File: config.mk
export PLATFORM = ihp-sg13g2
export DESIGN_NAME = count_one_arbiter
export DESIGN_NICKNAME = d
export VERILOG_FILES = /design/src/rtl/count_one_arbiter.sv
export SDC_FILE = /design/constraint.sdc
export NUM_CORES = 1
export LEC_CHECK = 0
export ABC_AREA = 1
export ABC_CLOCK_PERIOD_IN_PS = 1000
export BUFFER_PORTS_ARGS = -buffer_cell sg13g2_buf_2
export CELL_PAD_IN_SITES_DETAIL_PLACEMENT = 1
export CELL_PAD_IN_SITES_GLOBAL_PLACEMENT = 1
export CORE_MARGIN = 20
export CORE_UTILIZATION = 39
export DETAILED_ROUTE_END_ITERATION = 6
export HOLD_SLACK_MARGIN = 0.12
export PLACE_DENSITY = 0.75
export SYNTH_ARGS = -nofsm -noshare
export SYNTH_HDL_FRONTEND = slang
export SYNTH_SLANG_ARGS = --single-unit
export TNS_END_PERCENT = 5
File: constraint.sdc
create_clock -name clk -period 1 [get_ports clk]
set_input_delay 0.05 -clock clk [delete_from_list [all_inputs] [get_ports clk]]
set_output_delay 0.05 -clock clk [all_outputs]
set_load 0.01 [all_outputs]
File: src/rtl/count_one_arbiter.sv
// Round-robin arbiter that grants one serial stream at a time and counts accepted
// bits that leave a "two or more consecutive ones" Moore detector in its S2 state.
module count_one_arbiter #(
    parameter int N       = 4,
    parameter int MAX_LEN = 16
) (
    input  logic                         clk,
    input  logic                         rst_n,
    input  logic [N-1:0]                 req,
    input  logic [N-1:0]                 bit_in,
    input  logic [N-1:0]                 bit_valid,
    output logic [N-1:0]                 gnt,
    output logic                         det,
    output logic [$clog2(MAX_LEN+1)-1:0] det_cnt,
    output logic                         done,
    output logic [$clog2(N)-1:0]         done_id
);
    localparam int IW = $clog2(N);
    localparam int CW = $clog2(MAX_LEN+1);

    typedef enum logic [1:0] {IDLE, STREAM, DONE} ctrl_t;
    typedef enum logic [1:0] {S0, S1, S2} det_t;

    ctrl_t           state_reg, state_next;
    det_t            det_state_reg, det_state_next;
    logic [N-1:0]    gnt_reg, gnt_next;
    logic [IW-1:0]   g_reg, g_next;
    logic [IW-1:0]   rr_ptr_reg, rr_ptr_next;
    logic [IW-1:0]   done_id_reg, done_id_next;
    logic [CW-1:0]   det_cnt_reg, det_cnt_next;
    logic [CW-1:0]   len_reg, len_next;

    // Candidate index for each round-robin offset from rr_ptr, wrapped modulo N.
    logic [IW:0]     cand_sum [N];
    logic [IW-1:0]   cand_idx [N];
    logic [IW-1:0]   win_idx;

    generate
        for (genvar gi = 0; gi < N; gi++) begin : g_cand
            assign cand_sum[gi] = {1'b0, rr_ptr_reg} + (IW+1)'(gi);
            assign cand_idx[gi] = (cand_sum[gi] >= (IW+1)'(N))
                                ? IW'(cand_sum[gi] - (IW+1)'(N))
                                : cand_sum[gi][IW-1:0];
        end
    endgenerate

    // Scan from the largest offset down so the smallest offset with a request wins.
    always_comb begin
        win_idx = '0;
        for (int i = N-1; i >= 0; i--) begin
            if (req[cand_idx[i]]) begin
                win_idx = cand_idx[i];
            end
        end
    end

    always_comb begin
        state_next     = state_reg;
        det_state_next = det_state_reg;
        gnt_next       = gnt_reg;
        g_next         = g_reg;
        rr_ptr_next    = rr_ptr_reg;
        done_id_next   = done_id_reg;
        det_cnt_next   = det_cnt_reg;
        len_next       = len_reg;

        case (state_reg)
            IDLE: begin
                if (|req) begin
                    state_next        = STREAM;
                    g_next            = win_idx;
                    gnt_next          = '0;
                    gnt_next[win_idx] = 1'b1;
                    det_state_next    = S0;
                    det_cnt_next      = '0;
                    len_next          = '0;
                end
            end
            STREAM: begin
                if (!req[g_reg]) begin
                    state_next   = DONE;
                    gnt_next     = '0;
                    done_id_next = g_reg;
                end else if (bit_valid[g_reg]) begin
                    if (bit_in[g_reg]) begin
                        det_state_next = (det_state_reg == S0) ? S1 : S2;
                    end else begin
                        det_state_next = S0;
                    end
                    if (bit_in[g_reg] && det_state_reg != S0) begin
                        det_cnt_next = det_cnt_reg + CW'(1);
                    end
                    len_next = len_reg + CW'(1);
                    // The bit that fills the burst is counted, then the burst closes.
                    if (len_reg == CW'(MAX_LEN - 1)) begin
                        state_next   = DONE;
                        gnt_next     = '0;
                        done_id_next = g_reg;
                    end
                end
            end
            DONE: begin
                state_next  = IDLE;
                rr_ptr_next = (g_reg == IW'(N - 1)) ? '0 : g_reg + IW'(1);
            end
            default: begin
                state_next = IDLE;
                gnt_next   = '0;
            end
        endcase
    end

    always_ff @(posedge clk) begin
        if (!rst_n) begin
            state_reg     <= IDLE;
            det_state_reg <= S0;
            gnt_reg       <= '0;
            g_reg         <= '0;
            rr_ptr_reg    <= '0;
            done_id_reg   <= '0;
            det_cnt_reg   <= '0;
            len_reg       <= '0;
        end else begin
            state_reg     <= state_next;
            det_state_reg <= det_state_next;
            gnt_reg       <= gnt_next;
            g_reg         <= g_next;
            rr_ptr_reg    <= rr_ptr_next;
            done_id_reg   <= done_id_next;
            det_cnt_reg   <= det_cnt_next;
            len_reg       <= len_next;
        end
    end

    assign gnt     = gnt_reg;
    assign det     = (det_state_reg == S2);
    assign det_cnt = det_cnt_reg;
    assign done    = (state_reg == DONE);
    assign done_id = done_id_reg;

endmodule

=== After elaboration in Yosys (flattened, before gate mapping) ===
Cells that the tools add are included.

* Input port bits: 14
* Register bits after elaboration: 24
* Output and inout bits: 13

* Reductions and logical operators: 13
* Equal/unequal tests: 13
* Add/subtract/negate cells: 10
* $lt $le $gt $ge: 11
* Bitwise logic cells: 1
* Multiplexer cells: 52

{| class="wikitable"
|+ Operators by type and width
! cell !! count
|-
| $mux 2 || 21
|-
| $mux 5 || 6
|-
| $pmux 5 s2 || 2
|-
| $lt 2x3->1 const B || 6
|-
| $mux 4 || 4
|-
| $bmux 1 s2 || 7
|-
| $pmux 4 s3 || 1
|-
| $add 5x1->5 const B || 2
|-
| $ge 3x3->1 const B || 3
|-
| $mux 1 || 8
|-
| $ne 2x2->1 const B || 4
|-
| $pmux 2 s2 || 2
|-
| $reduce_and 4->1 || 2
|-
| $sub 2x1->2 const B || 4
|-
| $add 2x2->3 const B || 2
|-
| $eq 2x2->1 const B || 3
|-
| $ne 3x3->1 const B || 2
|-
| $reduce_and 3->1 || 2
|-
| $eq 5x4->1 const B || 1
|-
| $reduce_and 5->1 || 1
|-
| $logic_not 2->1 || 2
|-
| $ne 2x1->1 const B || 2
|-
| $reduce_bool 2->1 || 2
|-
| $reduce_or 4->1 || 1
|-
| other kinds (9) || 10
|}

=== Longest topological paths before layout ===
Gate-level depths: netlist (run 1).

* Word-level depth: 15
* Depth in mapped cells: 13
* Gate-level depth less buffers: 12

=== Worst setup path after synthesis (run 1) ===
No wires, ideal clock.

* Path type: flip-flop to flip-flop
* Start: register g_reg[0]
* End: register det_cnt_reg[3], in the netlist det_cnt[3]
* Path slack: -9 ps
* Arrival: 888 ps
* Data required time: 879 ps
* Setup time: 121 ps
* Buffers on the path: 1
* Period minus slack after synthesis: 1009 ps
* Stages on the path, launching flop included: 10
* Path through: dfrbpq_1 > buf_8 > a21oi_1 > a22oi_1 > nand2_2 > nand2_2 > nand2_2 > nor2_1 > nor2_1 > nor2_1

* Longest elaborated chain between the ends: 5

{| class="wikitable"
|+ Ends and longest elaborated chain
! item !! line !! RTL
|-
| start: declaration || 27 || <nowiki>logic [IW-1:0] g_reg, g_next;</nowiki>
|-
| start signal: assignment || 127 || <nowiki>g_reg <= g_next;</nowiki>
|-
| $bmux 1 s2 || 90 || <nowiki>if (bit_in[g_reg] && det_state_reg != S0) begin</nowiki>
|-
| $mux 1 (not written as such) || 90 ||
|-
| $logic_and 1x1->1 || 90 ||
|-
| $ne 2x2->1 (no source line) || n/a ||
|-
| $reduce_and 5->1 (no source line) * || n/a ||
|-
| end signal: assignment || 130 || <nowiki>det_cnt_reg <= det_cnt_next;</nowiki>
|-
| end: declaration || 30 || <nowiki>logic [CW-1:0] det_cnt_reg, det_cnt_next;</nowiki>
|}

Every way passes the cells marked *; elsewhere a longest branch is shown, timed or not. The select of a mux whose other input is x is not followed.
A chain may end at the register's enable or synchronous reset.

=== Worst setup path in the final report (run 1) ===
* Start: register g_reg[0]
* End: register det_cnt_reg[0], in the netlist det_cnt[0]

Same word-level chain as after synthesis.

==> flow_metrics.py, run 1 <==
metrics = {
    "critical_path": {
        "required_ns": 1.08,
        "crit_path_end_kind": "flop",
        "crit_path_start_kind": "flop",
        "worst_ep_arrival_time_ns": 1.22,
        "worstSetupPathType": "flop to flop",
        "path_max_fanout": 8,
    },
    "floorplanning": {
        "n_tap_cell": 0,
        "core_area_um2": 6590,
        "initial_core_util": 0.412,
        "die-area_um2": 15200,
        "rows": 21,
        "die_x_um": 123,
        "ioPinCount": 27,
        "die_height_um": 123,
    },
    "placement": {
        "dp.cells": 286,
        "gp_congestion": 0.541,
        "dp_hpwl_um": 4800,
        "portBuffers": 26,
    },
    "final_layout": {
        "stdcell_count": 302,
        "drive_above_1_share": 0.245,
        "area_delta_synth_final_pct": 32.2,
        "final_net_count": 315,
        "n_antenna_cell": 0,
        "fin_util": 0.544,
        "nFillCells": 514,
    },
    "synthesis": {
        "yosysMostFrequentCell": "nand2_1",
        "netlist.area_leader.share": 0.433,
        "ys_top_cells_by_count": "nand2_1 (39), a21oi_1 (28), dfrbpq_1 (24)",
        "synth-compound-area-share": 0.155,
        "synth-simple-area-share": 0.322,
        "yosys.area.top_type": "dfrbpq_1",
        "synth_cells": 202,
        "synthMuxAreaShare": 0,
        "ys_dominant_reg_cell": "dfrbpq_1",
        "yosysSeqAreaShare": 0.433,
        "syn_area_um2": 2710,
        "synth_xor_area_frac": 0.0161,
        "synth-seq-cells": 24,
        "synth_warnings": 1,
        "yosysUniqueCellTypes": 26,
        "synth_area_leaders": "dfrbpq_1 (43%), nand2_1 (10%), a21oi_1 (9.4%)",
        "synth_comb_area_leader": "simple AND/OR/NAND/NOR gates",
        "syn_area_per_cell_um2": 13.4,
    },
    "worst_hold_path": {
        "holdCritPathClass": "primary input to flop",
    },
    "outcome": {
        "violations": "negative setup slack",
        "status": "finished with violations",
    },
    "sta": {
        "worstMarginPinSlew_ns": 0.175,
        "setup_viol": 21,
        "relSlewSlack": 0.930,
        "setup_slack_ns": -0.148,
        "drv_slew": 0,
        "drv_fanout": 0,
        "hold_viol": 0,
        "finalCritPeriodShare": 1.15,
        "period_needed_ns": 1.15,
        "finClkSkew_ns": 0.00179,
        "rsz0062_at_grt": "yes",
        "fmax_mhz": 871,
    },
    "power_and_ir_drop": {
        "clockPowerShare": 0.175,
        "power_leakage_nw": 168,
        "p_sw_uw": 632,
        "peakVddDrop_mv": 5.23,
        "cellPowerDensity_nw_per_um2": 699,
        "switching_share": 0.252,
        "p_seq_frac": 0.574,
        "combPwrFrac": 0.250,
        "p_int_mw": 1.87,
    },
    "clock_network": {
        "cts-root-buf": "buf_4",
        "cts.clk_slew.worst_paths_ns": 0.05,
        "clk_latency_ns": 0.19,
        "cts.sinks": 24,
        "cts_made_buffers": 5,
        "clockBufferDepth": 2,
        "htreeDepth": 2,
        "cts_tree": "built",
    },
    "detailed_routing": {
        "finalWirelength_um": 6000,
        "drc_errors": 0,
        "num_vias": 1564,
        "via_per_inst": 5.18,
        "drt-pass1-iter-count": 4,
        "drtIter0Drc": 45,
        "drtAntennaViolNets": 0,
        "routedWlPerCell_um": 19.9,
    },
    "global_route": {
        "antenna_found_initial": 0,
        "grt_pass1_wl_um": 9390,
        "grt_pass1_vias": 1622,
        "grt_overflow": 0,
        "grt_usage": 0.0533,
        "grt_start_max_net_pins": 9,
    },
    "flow_run": {
        "drv_cap": 0,
    },
}
-- worst max-delay path, stage by stage (launching register included) --
cell      delay [ns]
dfrbpq_2        0.25
inv_4           0.05
nand2b_1        0.04
nand3_1         0.13
a21oi_2         0.11
nand2_2         0.08
nand2_2         0.07
nand2_2         0.11
nor2b_2         0.08
buf_1           0.08
nor3_1          0.03
-- kinds of logic after synthesis --
logic type | Yosys count
AO/OA/AOI/OAI | 45
XOR/XNOR | 3
buffers and inverters | 26
flip-flops | 24
other | 1
AND/OR/NAND/NOR | 103
-- path summary, 6_finish.rpt --
| path | startpoint | end | slack (ns) | cells past startpoint |
|---|---|---|---|---|
| setup / recovery | g_reg[0] | det_cnt[0] | -0.15 | 10 |
| hold / removal | bit_in[0] | det_state_reg[0] | 0.23 | 6 |
| setup reg to reg | g_reg[0] | det_cnt[0] | -0.15 | 10 |
| hold reg to reg | done_id[1] | done_id[1] | 0.30 | 2 |
-- routing by layer --
metal / global-route usage / routed length (um) / up-vias / part of all wire
Metal1: - / - / 851 / -
Metal5: 0 / 0 / - / 0
Metal3: 0.0883 / 2730 / 18 / 0.46
Metal4: 0 / 49 / 0 / 0.0082
Metal2: 0.130 / 3220 / 695 / 0.54
-- placed cells by master (no fill, tap or decap) --
| cell | instances |
|---|---|
| buf_1 | 42 |
| nand2_1 | 34 |
| buf_2 | 32 |
| a21oi_1 | 25 |
| tiehi | 24 |
| dfrbpq_1 | 22 |
| nor2_1 | 16 |
| inv_1 | 15 |
| nand3_1 | 15 |
| o21ai_1 | 14 |
| nand2_2 | 12 |
| nor2b_1 | 6 |
| nor2_2 | 6 |
| buf_4 | 5 |
| nand2b_1 | 4 |
| inv_2 | 4 |
| a21oi_2 | 4 |
| inv_4 | 3 |
| nor2b_2 | 3 |
| nor3_1 | 3 |
| xnor2_1 | 2 |
| dfrbpq_2 | 2 |
| a22oi_1 | 1 |
| nor4_2 | 1 |
| and2_2 | 1 |
| nand4_1 | 1 |
| a21o_1 | 1 |
| xor2_1 | 1 |
| and2_1 | 1 |
| dlygate4sd3_1 | 1 |
| buf_8 | 1 |
-- area by class of cell --
| type | instances | area [um2] | share of cell area |
|---|---|---|---|
| multi-input cells | 151 | 1380 | 0.385 |
| flip-flops and latches | 24 | 1180 | 0.329 |
| repair buffers | 73 | 613 | 0.171 |
| tie cells | 24 | 174 | 0.0486 |
| inverters | 22 | 143 | 0.0400 |
| clock buffers | 8 | 94.3 | 0.0263 |
-- power by group through the flow --
stage                     logic, mW  clock network [mW]  registers (mW)
after floorplan               0.342                   0            1.45
after global placement        0.540                   0            1.45
after detailed placement      0.554                   0            1.45
after CTS                     0.584               0.450            1.44
after global routing          0.702               0.489            1.44
final                         0.627               0.440            1.44
-- stage by stage --
step	hold WS [ns]	TNS, ns	worst slack [ns]	power (mW)	instance area [um2]
final	0.232	-1.90	-0.148	2.51	3590
after CTS	0.232	-1.74	-0.124	2.47	3510
after detailed placement	0.258	-1.44	-0.139	2.01	3350
after global routing	0.244	-4.14	-0.242	2.63	3590
after floorplan	0.156	0	0.00894	1.79	2880
after global placement	0.252	-0.921	-0.0850	1.99	3350
-- timing repair --
| item | 4_1_cts | 5_1_grt |
|---|---|---|
| gates resized for setup | 11 | 9 |
| pin swaps | 8 | 8 |
| setup endpoints to repair | 22 | 22 |
| hold endpoints to repair | 3 | 0 |
| setup buffers | 1 | 6 |
| hold buffers | 1 | 0 |
(Power assumes the default switching activity.)
==> run 2: changes to the inputs <==
--- a/config.mk
+++ b/config.mk
@@ -5,16 +5,15 @@
 export SDC_FILE = /design/constraint.sdc
 export NUM_CORES = 1
 export LEC_CHECK = 0
-export ABC_AREA = 1
 export ABC_CLOCK_PERIOD_IN_PS = 1000
 export BUFFER_PORTS_ARGS = -buffer_cell sg13g2_buf_2
 export CELL_PAD_IN_SITES_DETAIL_PLACEMENT = 1
 export CELL_PAD_IN_SITES_GLOBAL_PLACEMENT = 1
 export CORE_MARGIN = 20
-export CORE_UTILIZATION = 39
+export CORE_UTILIZATION = 40
 export DETAILED_ROUTE_END_ITERATION = 6
 export HOLD_SLACK_MARGIN = 0.12
-export PLACE_DENSITY = 0.75
+export PLACE_DENSITY = 0.74
 export SYNTH_ARGS = -nofsm -noshare
 export SYNTH_HDL_FRONTEND = slang
 export SYNTH_SLANG_ARGS = --single-unit
==> run 2 against run 1 <==
  * The flow still finishes with violations (negative setup slack)
  * Die area down 0.36%
  * Combinational power down 33%
  * Largest power group unchanged
  * Sequential share of layout area up 0.18 points
  * Register-to-register slack about the same
  * Cell area down 0.71%
  * Highest routed layer unchanged
  * Area after synthesis up 2.0%
  * Worst setup slack better by 0.0020 ns
  * Final cell count down 9.9%
  * Fmax up 0.18%
  * Count of clock-buffer cells in the layout unchanged
  * Routed wire length up 2.4%
  * Critical path depth down 4
  * Largest cell class unchanged
==> flow_metrics.py, run 2 <==
metrics = {
    "critical_path": {
        "crit_path_end_kind": "flop",
        "worstSetupPathType": "flop to flop",
        "path_max_fanout": 7,
        "worst_ep_arrival_time_ns": 1.21,
        "required_ns": 1.07,
        "crit_path_start_kind": "flop",
    },
    "power_and_ir_drop": {
        "peakVddDrop_mv": 6.72,
        "power_leakage_nw": 174,
        "cellPowerDensity_nw_per_um2": 623,
        "total_power_mw": 2.22,
    },
    "detailed_routing": {
        "drc_errors": 0,
        "routedWlPerCell_um": 22.6,
        "via_per_inst": 5.57,
        "drtAntennaViolNets": 0,
        "drt-pass1-iter-count": 4,
        "drtIter0Drc": 96,
        "finalWirelength_um": 6140,
        "num_vias": 1516,
    },
    "floorplanning": {
        "die_x_um": 123,
        "initial_core_util": 0.422,
        "rows": 21,
        "core_area_um2": 6550,
        "die_height_um": 123,
        "ioPinCount": 27,
        "die-area_um2": 15200,
        "n_tap_cell": 0,
    },
    "global_route": {
        "grt_pass1_vias": 1566,
        "grt_pass1_wl_um": 9790,
        "grt_overflow": 0,
        "grt_usage": 0.0558,
        "antenna_found_initial": 0,
        "grt_start_max_net_pins": 9,
    },
    "placement": {
        "portBuffers": 26,
        "dp.cells": 260,
        "dp_hpwl_um": 5030,
        "gp_congestion": 0.523,
    },
    "synthesis": {
        "synth_cells": 176,
        "syn_area_per_cell_um2": 15.7,
        "synth_area_leaders": "dfrbpq_1 (42%), a21oi_1 (4.6%), nand2_1 (4.5%)",
        "yosys.area.top_type": "dfrbpq_1",
        "yosysSeqAreaShare": 0.425,
        "syn_area_um2": 2770,
        "synth-seq-cells": 24,
        "yosysMostFrequentCell": "dfrbpq_1",
        "synth_warnings": 1,
        "yosysUniqueCellTypes": 36,
        "ys_top_cells_by_count": "dfrbpq_1 (24), nand2_1 (17), a21oi_1 (14)",
        "netlist.area_leader.share": 0.425,
        "ys_dominant_reg_cell": "dfrbpq_1",
    },
    "sta": {
        "setup_viol": 19,
        "relSlewSlack": 0.881,
        "drv_slew": 0,
        "period_needed_ns": 1.15,
        "finClkSkew_ns": 0.00447,
        "setup_slack_ns": -0.146,
        "drv_fanout": 0,
        "hold_viol": 0,
        "fmax_mhz": 873,
        "worstMarginPinSlew_ns": 0.299,
        "finalCritPeriodShare": 1.15,
        "rsz0062_at_grt": "yes",
    },
    "final_layout": {
        "drive_above_1_share": 0.202,
        "area_delta_synth_final_pct": 28.7,
        "n_antenna_cell": 0,
        "layout_common_cells": "buf_1 (38), buf_2 (35), tiehi (24)",
        "stdcell_count": 272,
        "final_net_count": 285,
        "final_common_cell": "buf_1",
    },
    "clock_network": {
        "cts_made_buffers": 5,
        "htreeDepth": 2,
        "cts-root-buf": "buf_4",
        "clockBufferDepth": 2,
        "cts.sinks": 24,
        "cts.clk_slew.worst_paths_ns": 0.05,
        "clk_latency_ns": 0.19,
        "cts_tree": "built",
    },
    "flow_run": {
        "drv_cap": 0,
    },
    "outcome": {
        "status": "finished with violations",
        "violations": "negative setup slack",
    },
    "worst_hold_path": {
        "holdCritPathClass": "primary input to flop",
    },
}
[run 2: cell types whose count changed after synthesis, sizes merged, moves of 7 or more]
| cell | delta |
|---|---|
| a21oi | -15 |
| and3 | +7 |
| inv | -13 |
| nand2 | -28 |
| nand2b | +7 |
| nor2 | -9 |
[run 2: timing repair]
| item | 4_1_cts | 5_1_grt |
|---|---|---|
| hold buffers | 1 | 0 |
| hold endpoints to repair | 3 | 0 |
| setup buffers | 3 | 0 |
| endpoints found under the setup margin | 20 | 20 |
| gates resized for setup | 7 | 3 |
| pin swaps | 22 | 2 |
[run 2: kinds of logic (layout without fill, tap and decap cells)]
family,count (synthesis),count (layout),share of synthesized area
compound gates,32,32,0.111
xor+xnor,4,4,0.0210
buf+inv,18,91,0.0748
flops,24,24,0.425
mux,7,7,0.0544
other cells,1,24,0.00262
simple gates,90,90,0.311
[run 2: report_power, final]
| part | switching (mW) | internal (mW) |
|---|---|---|
| logic | 0.217 | 0.201 |
| clock network | 0.218 | 0.218 |
| registers | 0.0199 | 1.35 |
| total | 0.454 | 1.76 |
[run 2: layout make-up]
type	count	area [um2]
tie cells	24	174
clock buffers	8	94.3
flip-flops and latches	24	1180
inverters	9	49.0
fillers	478	2990
multi-input cells	133	1410
repair buffers	74	659
[run 2: critical path, stage by stage, from the launching register on]
cell and delay [ns]:
dfrbpq_2 0.24, mux4_1 0.26, and3_1 0.10, o21ai_1 0.16, buf_1 0.12, nand3_1 0.07
a21oi_1 0.08
[run 2: layer usage]
metal / vias to the layer above / wire length (um) / share of wire / GRT usage
Metal3: 32 / 2250 / 0.37 / 0.0743
Metal2: 684 / 3690 / 0.60 / 0.161
Metal4: 0 / 200 / 0.033 / 0
Metal1: 800 / - / - / -
Metal5: - / 0 / 0 / 0
[run 2: stage by stage]
| step | setup WS [ns] | setup TNS [ns] | area (um2) | utilization | hold slack, ns |
|---|---|---|---|---|---|
| after CTS | -0.136 | -1.78 | 3550 | 0.542 | 0.275 |
| after global routing | -0.235 | -3.24 | 3560 | 0.543 | 0.276 |
| after global placement | -0.126 | -1.33 | 3370 | 0.515 | 0.272 |
| after detailed placement | -0.175 | -2.02 | 3370 | 0.515 | 0.270 |
| final | -0.146 | -1.82 | 3560 | 0.543 | 0.288 |
| after floorplan | -0.125 | -1.25 | 2940 | - | 0.223 |
[run 2: worst paths after layout]
kind / cells past startpoint / from / to / slack (ns)
worst max register to register: 6 / g_reg[0] / gnt[0] / -0.15
worst min-delay path: 5 / bit_in[2] / det_state_reg[0] / 0.29
worst max-delay path: 6 / g_reg[0] / gnt[0] / -0.15
worst min register to register: 2 / gnt[1] / gnt[1] / 0.31
==> run 3: changes to the inputs <==
--- a/config.mk
+++ b/config.mk
@@ -8,9 +8,9 @@
 export ABC_CLOCK_PERIOD_IN_PS = 1000
 export BUFFER_PORTS_ARGS = -buffer_cell sg13g2_buf_2
 export CELL_PAD_IN_SITES_DETAIL_PLACEMENT = 1
-export CELL_PAD_IN_SITES_GLOBAL_PLACEMENT = 1
+export CELL_PAD_IN_SITES_GLOBAL_PLACEMENT = 2
 export CORE_MARGIN = 20
-export CORE_UTILIZATION = 40
+export CORE_UTILIZATION = 33
 export DETAILED_ROUTE_END_ITERATION = 6
 export HOLD_SLACK_MARGIN = 0.12
 export PLACE_DENSITY = 0.74
==> run 3 against run 2 <==
  * Final cell count rose by 0.37%
  * Power fell by 0.26%
  * Routed wire length rose by 3.0%
  * Critical endpoint is now det_cnt[0]
  * Largest power group unchanged
  * Via count decreased by 1.2%
  * Worst hold slack worse by 0.15 ns
  * The run still ends with negative setup slack unresolved
  * Utilization fell by 9.7 points
==> flow_metrics.py, run 3 (same netlist as run 2, synthesis figures left out) <==
metrics = {
    "sta": {
        "period_needed_ns": 1.17,
        "finalCritPeriodShare": 1.17,
        "drv_fanout": 0,
        "fmax_mhz": 852,
        "setup_viol": 19,
        "hold_viol": 0,
        "rsz0062_at_grt": "yes",
        "worstMarginPinSlew_ns": 0.317,
        "finClkSkew_ns": 0.00325,
        "relSlewSlack": 0.874,
        "setup_slack_ns": -0.173,
        "drv_slew": 0,
    },
    "critical_path": {
        "path_max_fanout": 5,
        "worstSetupPathType": "flop to flop",
        "worst_ep_arrival_time_ns": 1.22,
        "crit_path_end_kind": "flop",
        "required_ns": 1.05,
        "crit_path_start_kind": "flop",
    },
    "detailed_routing": {
        "drc_errors": 0,
        "drt-pass1-iter-count": 4,
        "drtAntennaViolNets": 0,
        "routedWlPerCell_um": 23.2,
        "num_vias": 1498,
        "drtIter0Drc": 70,
        "finalWirelength_um": 6330,
        "via_per_inst": 5.49,
    },
    "clock_network": {
        "cts_tree": "built",
        "htreeDepth": 2,
        "clockBufferDepth": 2,
        "cts_made_buffers": 5,
        "cts.sinks": 24,
        "clk_latency_ns": 0.19,
        "cts.clk_slew.worst_paths_ns": 0.05,
        "ctsHoldBuffers": 0,
        "cts-root-buf": "buf_4",
    },
    "global_route": {
        "grt_use_metal4": 0,
        "top_usage_layer": "Metal2",
        "grt_pass1_vias": 1604,
        "grt_start_max_net_pins": 9,
        "use_metal3": 0.0684,
        "grtUsagemetal2": 0.149,
        "grt_overflow": 0,
        "grt_usage": 0.0517,
        "grt_pass1_wl_um": 10200,
        "antenna_found_initial": 0,
    },
    "outcome": {
        "violations": "negative setup slack",
        "status": "finished with violations",
    },
    "worst_hold_path": {
        "holdCritPathClass": "primary input to flop",
    },
    "placement": {
        "gp_congestion": 0.500,
        "dp.cells": 261,
        "dp_hpwl_um": 5260,
        "portBuffers": 26,
        "dpl-instance-area_um2": 3370,
    },
    "final_layout": {
        "regArea_um2": 1180,
        "area_delta_synth_final_pct": 27.8,
        "final_common_cell": "buf_1",
        "final_design_area_no_fill_um2": 3540,
        "final_net_count": 286,
        "multi_input_area_um2": 1400,
        "nFillCells": 584,
        "drive_above_1_share": 0.198,
        "stdcell_count": 273,
        "layout_common_cells": "buf_1 (39), buf_2 (37), tiehi (24)",
        "n_antenna_cell": 0,
    },
    "floorplanning": {
        "die_x_um": 132,
        "initial_core_util": 0.349,
        "n_tap_cell": 0,
        "rows": 23,
        "die-area_um2": 17300,
        "core_area_um2": 7930,
        "die_height_um": 132,
        "ioPinCount": 27,
    },
    "power_and_ir_drop": {
        "peakVddDrop_mv": 4.39,
        "power_leakage_nw": 262,
        "cellPowerDensity_nw_per_um2": 626,
    },
    "flow_run": {
        "drv_cap": 0,
    },
}
==> run 3: power by group <==
part	switching [mW]	internal (mW)
logic	0.212	0.195
registers	0.0201	1.35
clock network	0.222	0.218
total	0.454	1.76
==> run 3: repair_timing <==
item	4_1_cts	5_1_grt
endpoints found under the setup margin	19	21
gates cloned	0	0
pin swaps	16	5
setup buffers	2	2
gates resized for setup	3	5
==> run 3: worst max-delay path: stages (launching register included) <==
cell and delay (ns):
dfrbpq_2 0.22, mux2_1 0.15, a22oi_1 0.11, buf_1 0.12
nor2b_2 0.10, buf_1 0.11, nand4_1 0.14, o21ai_1 0.09
==> run 3: metrics by stage <==
stage          hold slack, ns  worst slack (ns)  TNS [ns]  power, mW  utilization
4_1_cts                 0.136            -0.167     -2.07       2.22        0.441
5_1_grt                 0.145            -0.257     -3.49       2.31        0.446
6_report                0.137            -0.173     -1.91       2.21        0.446
3_3_place_gp            0.294            -0.126     -1.30       1.75        0.425
3_5_place_dp            0.301            -0.171     -2.24       1.77        0.425
2_1_floorplan           0.223            -0.125     -1.25       1.63            -
==> run 3: path summary, 6_finish.rpt <==
path                                          to        startpoint  cells after the start  slack (ns)
worst max-delay path                  det_cnt[0]          g_reg[0]                      7       -0.17
worst max register to register        det_cnt[0]          g_reg[0]                      7       -0.17
worst min register to register  det_state_reg[0]  det_state_reg[0]                      2        0.32
worst min-delay path                  len_reg[4]             rst_n                      4        0.14
==> run 3: routing by layer <==
metal / wire, um / vias to the layer above / share of wire
Metal2: 3880 / 666 / 0.61
Metal4: 142 / 0 / 0.022
Metal3: 2310 / 27 / 0.36
Metal1: - / 805 / -
Metal5: 0 / - / 0
==> run 3: layout make-up <==
type                            count  area share
Tie cell                           24      0.0493
Sequential cell                    24       0.334
Multi-Input combinational cell    133       0.395
Clock buffer                        8      0.0267
Timing Repair Buffer               75       0.182
Inverter                            9      0.0139
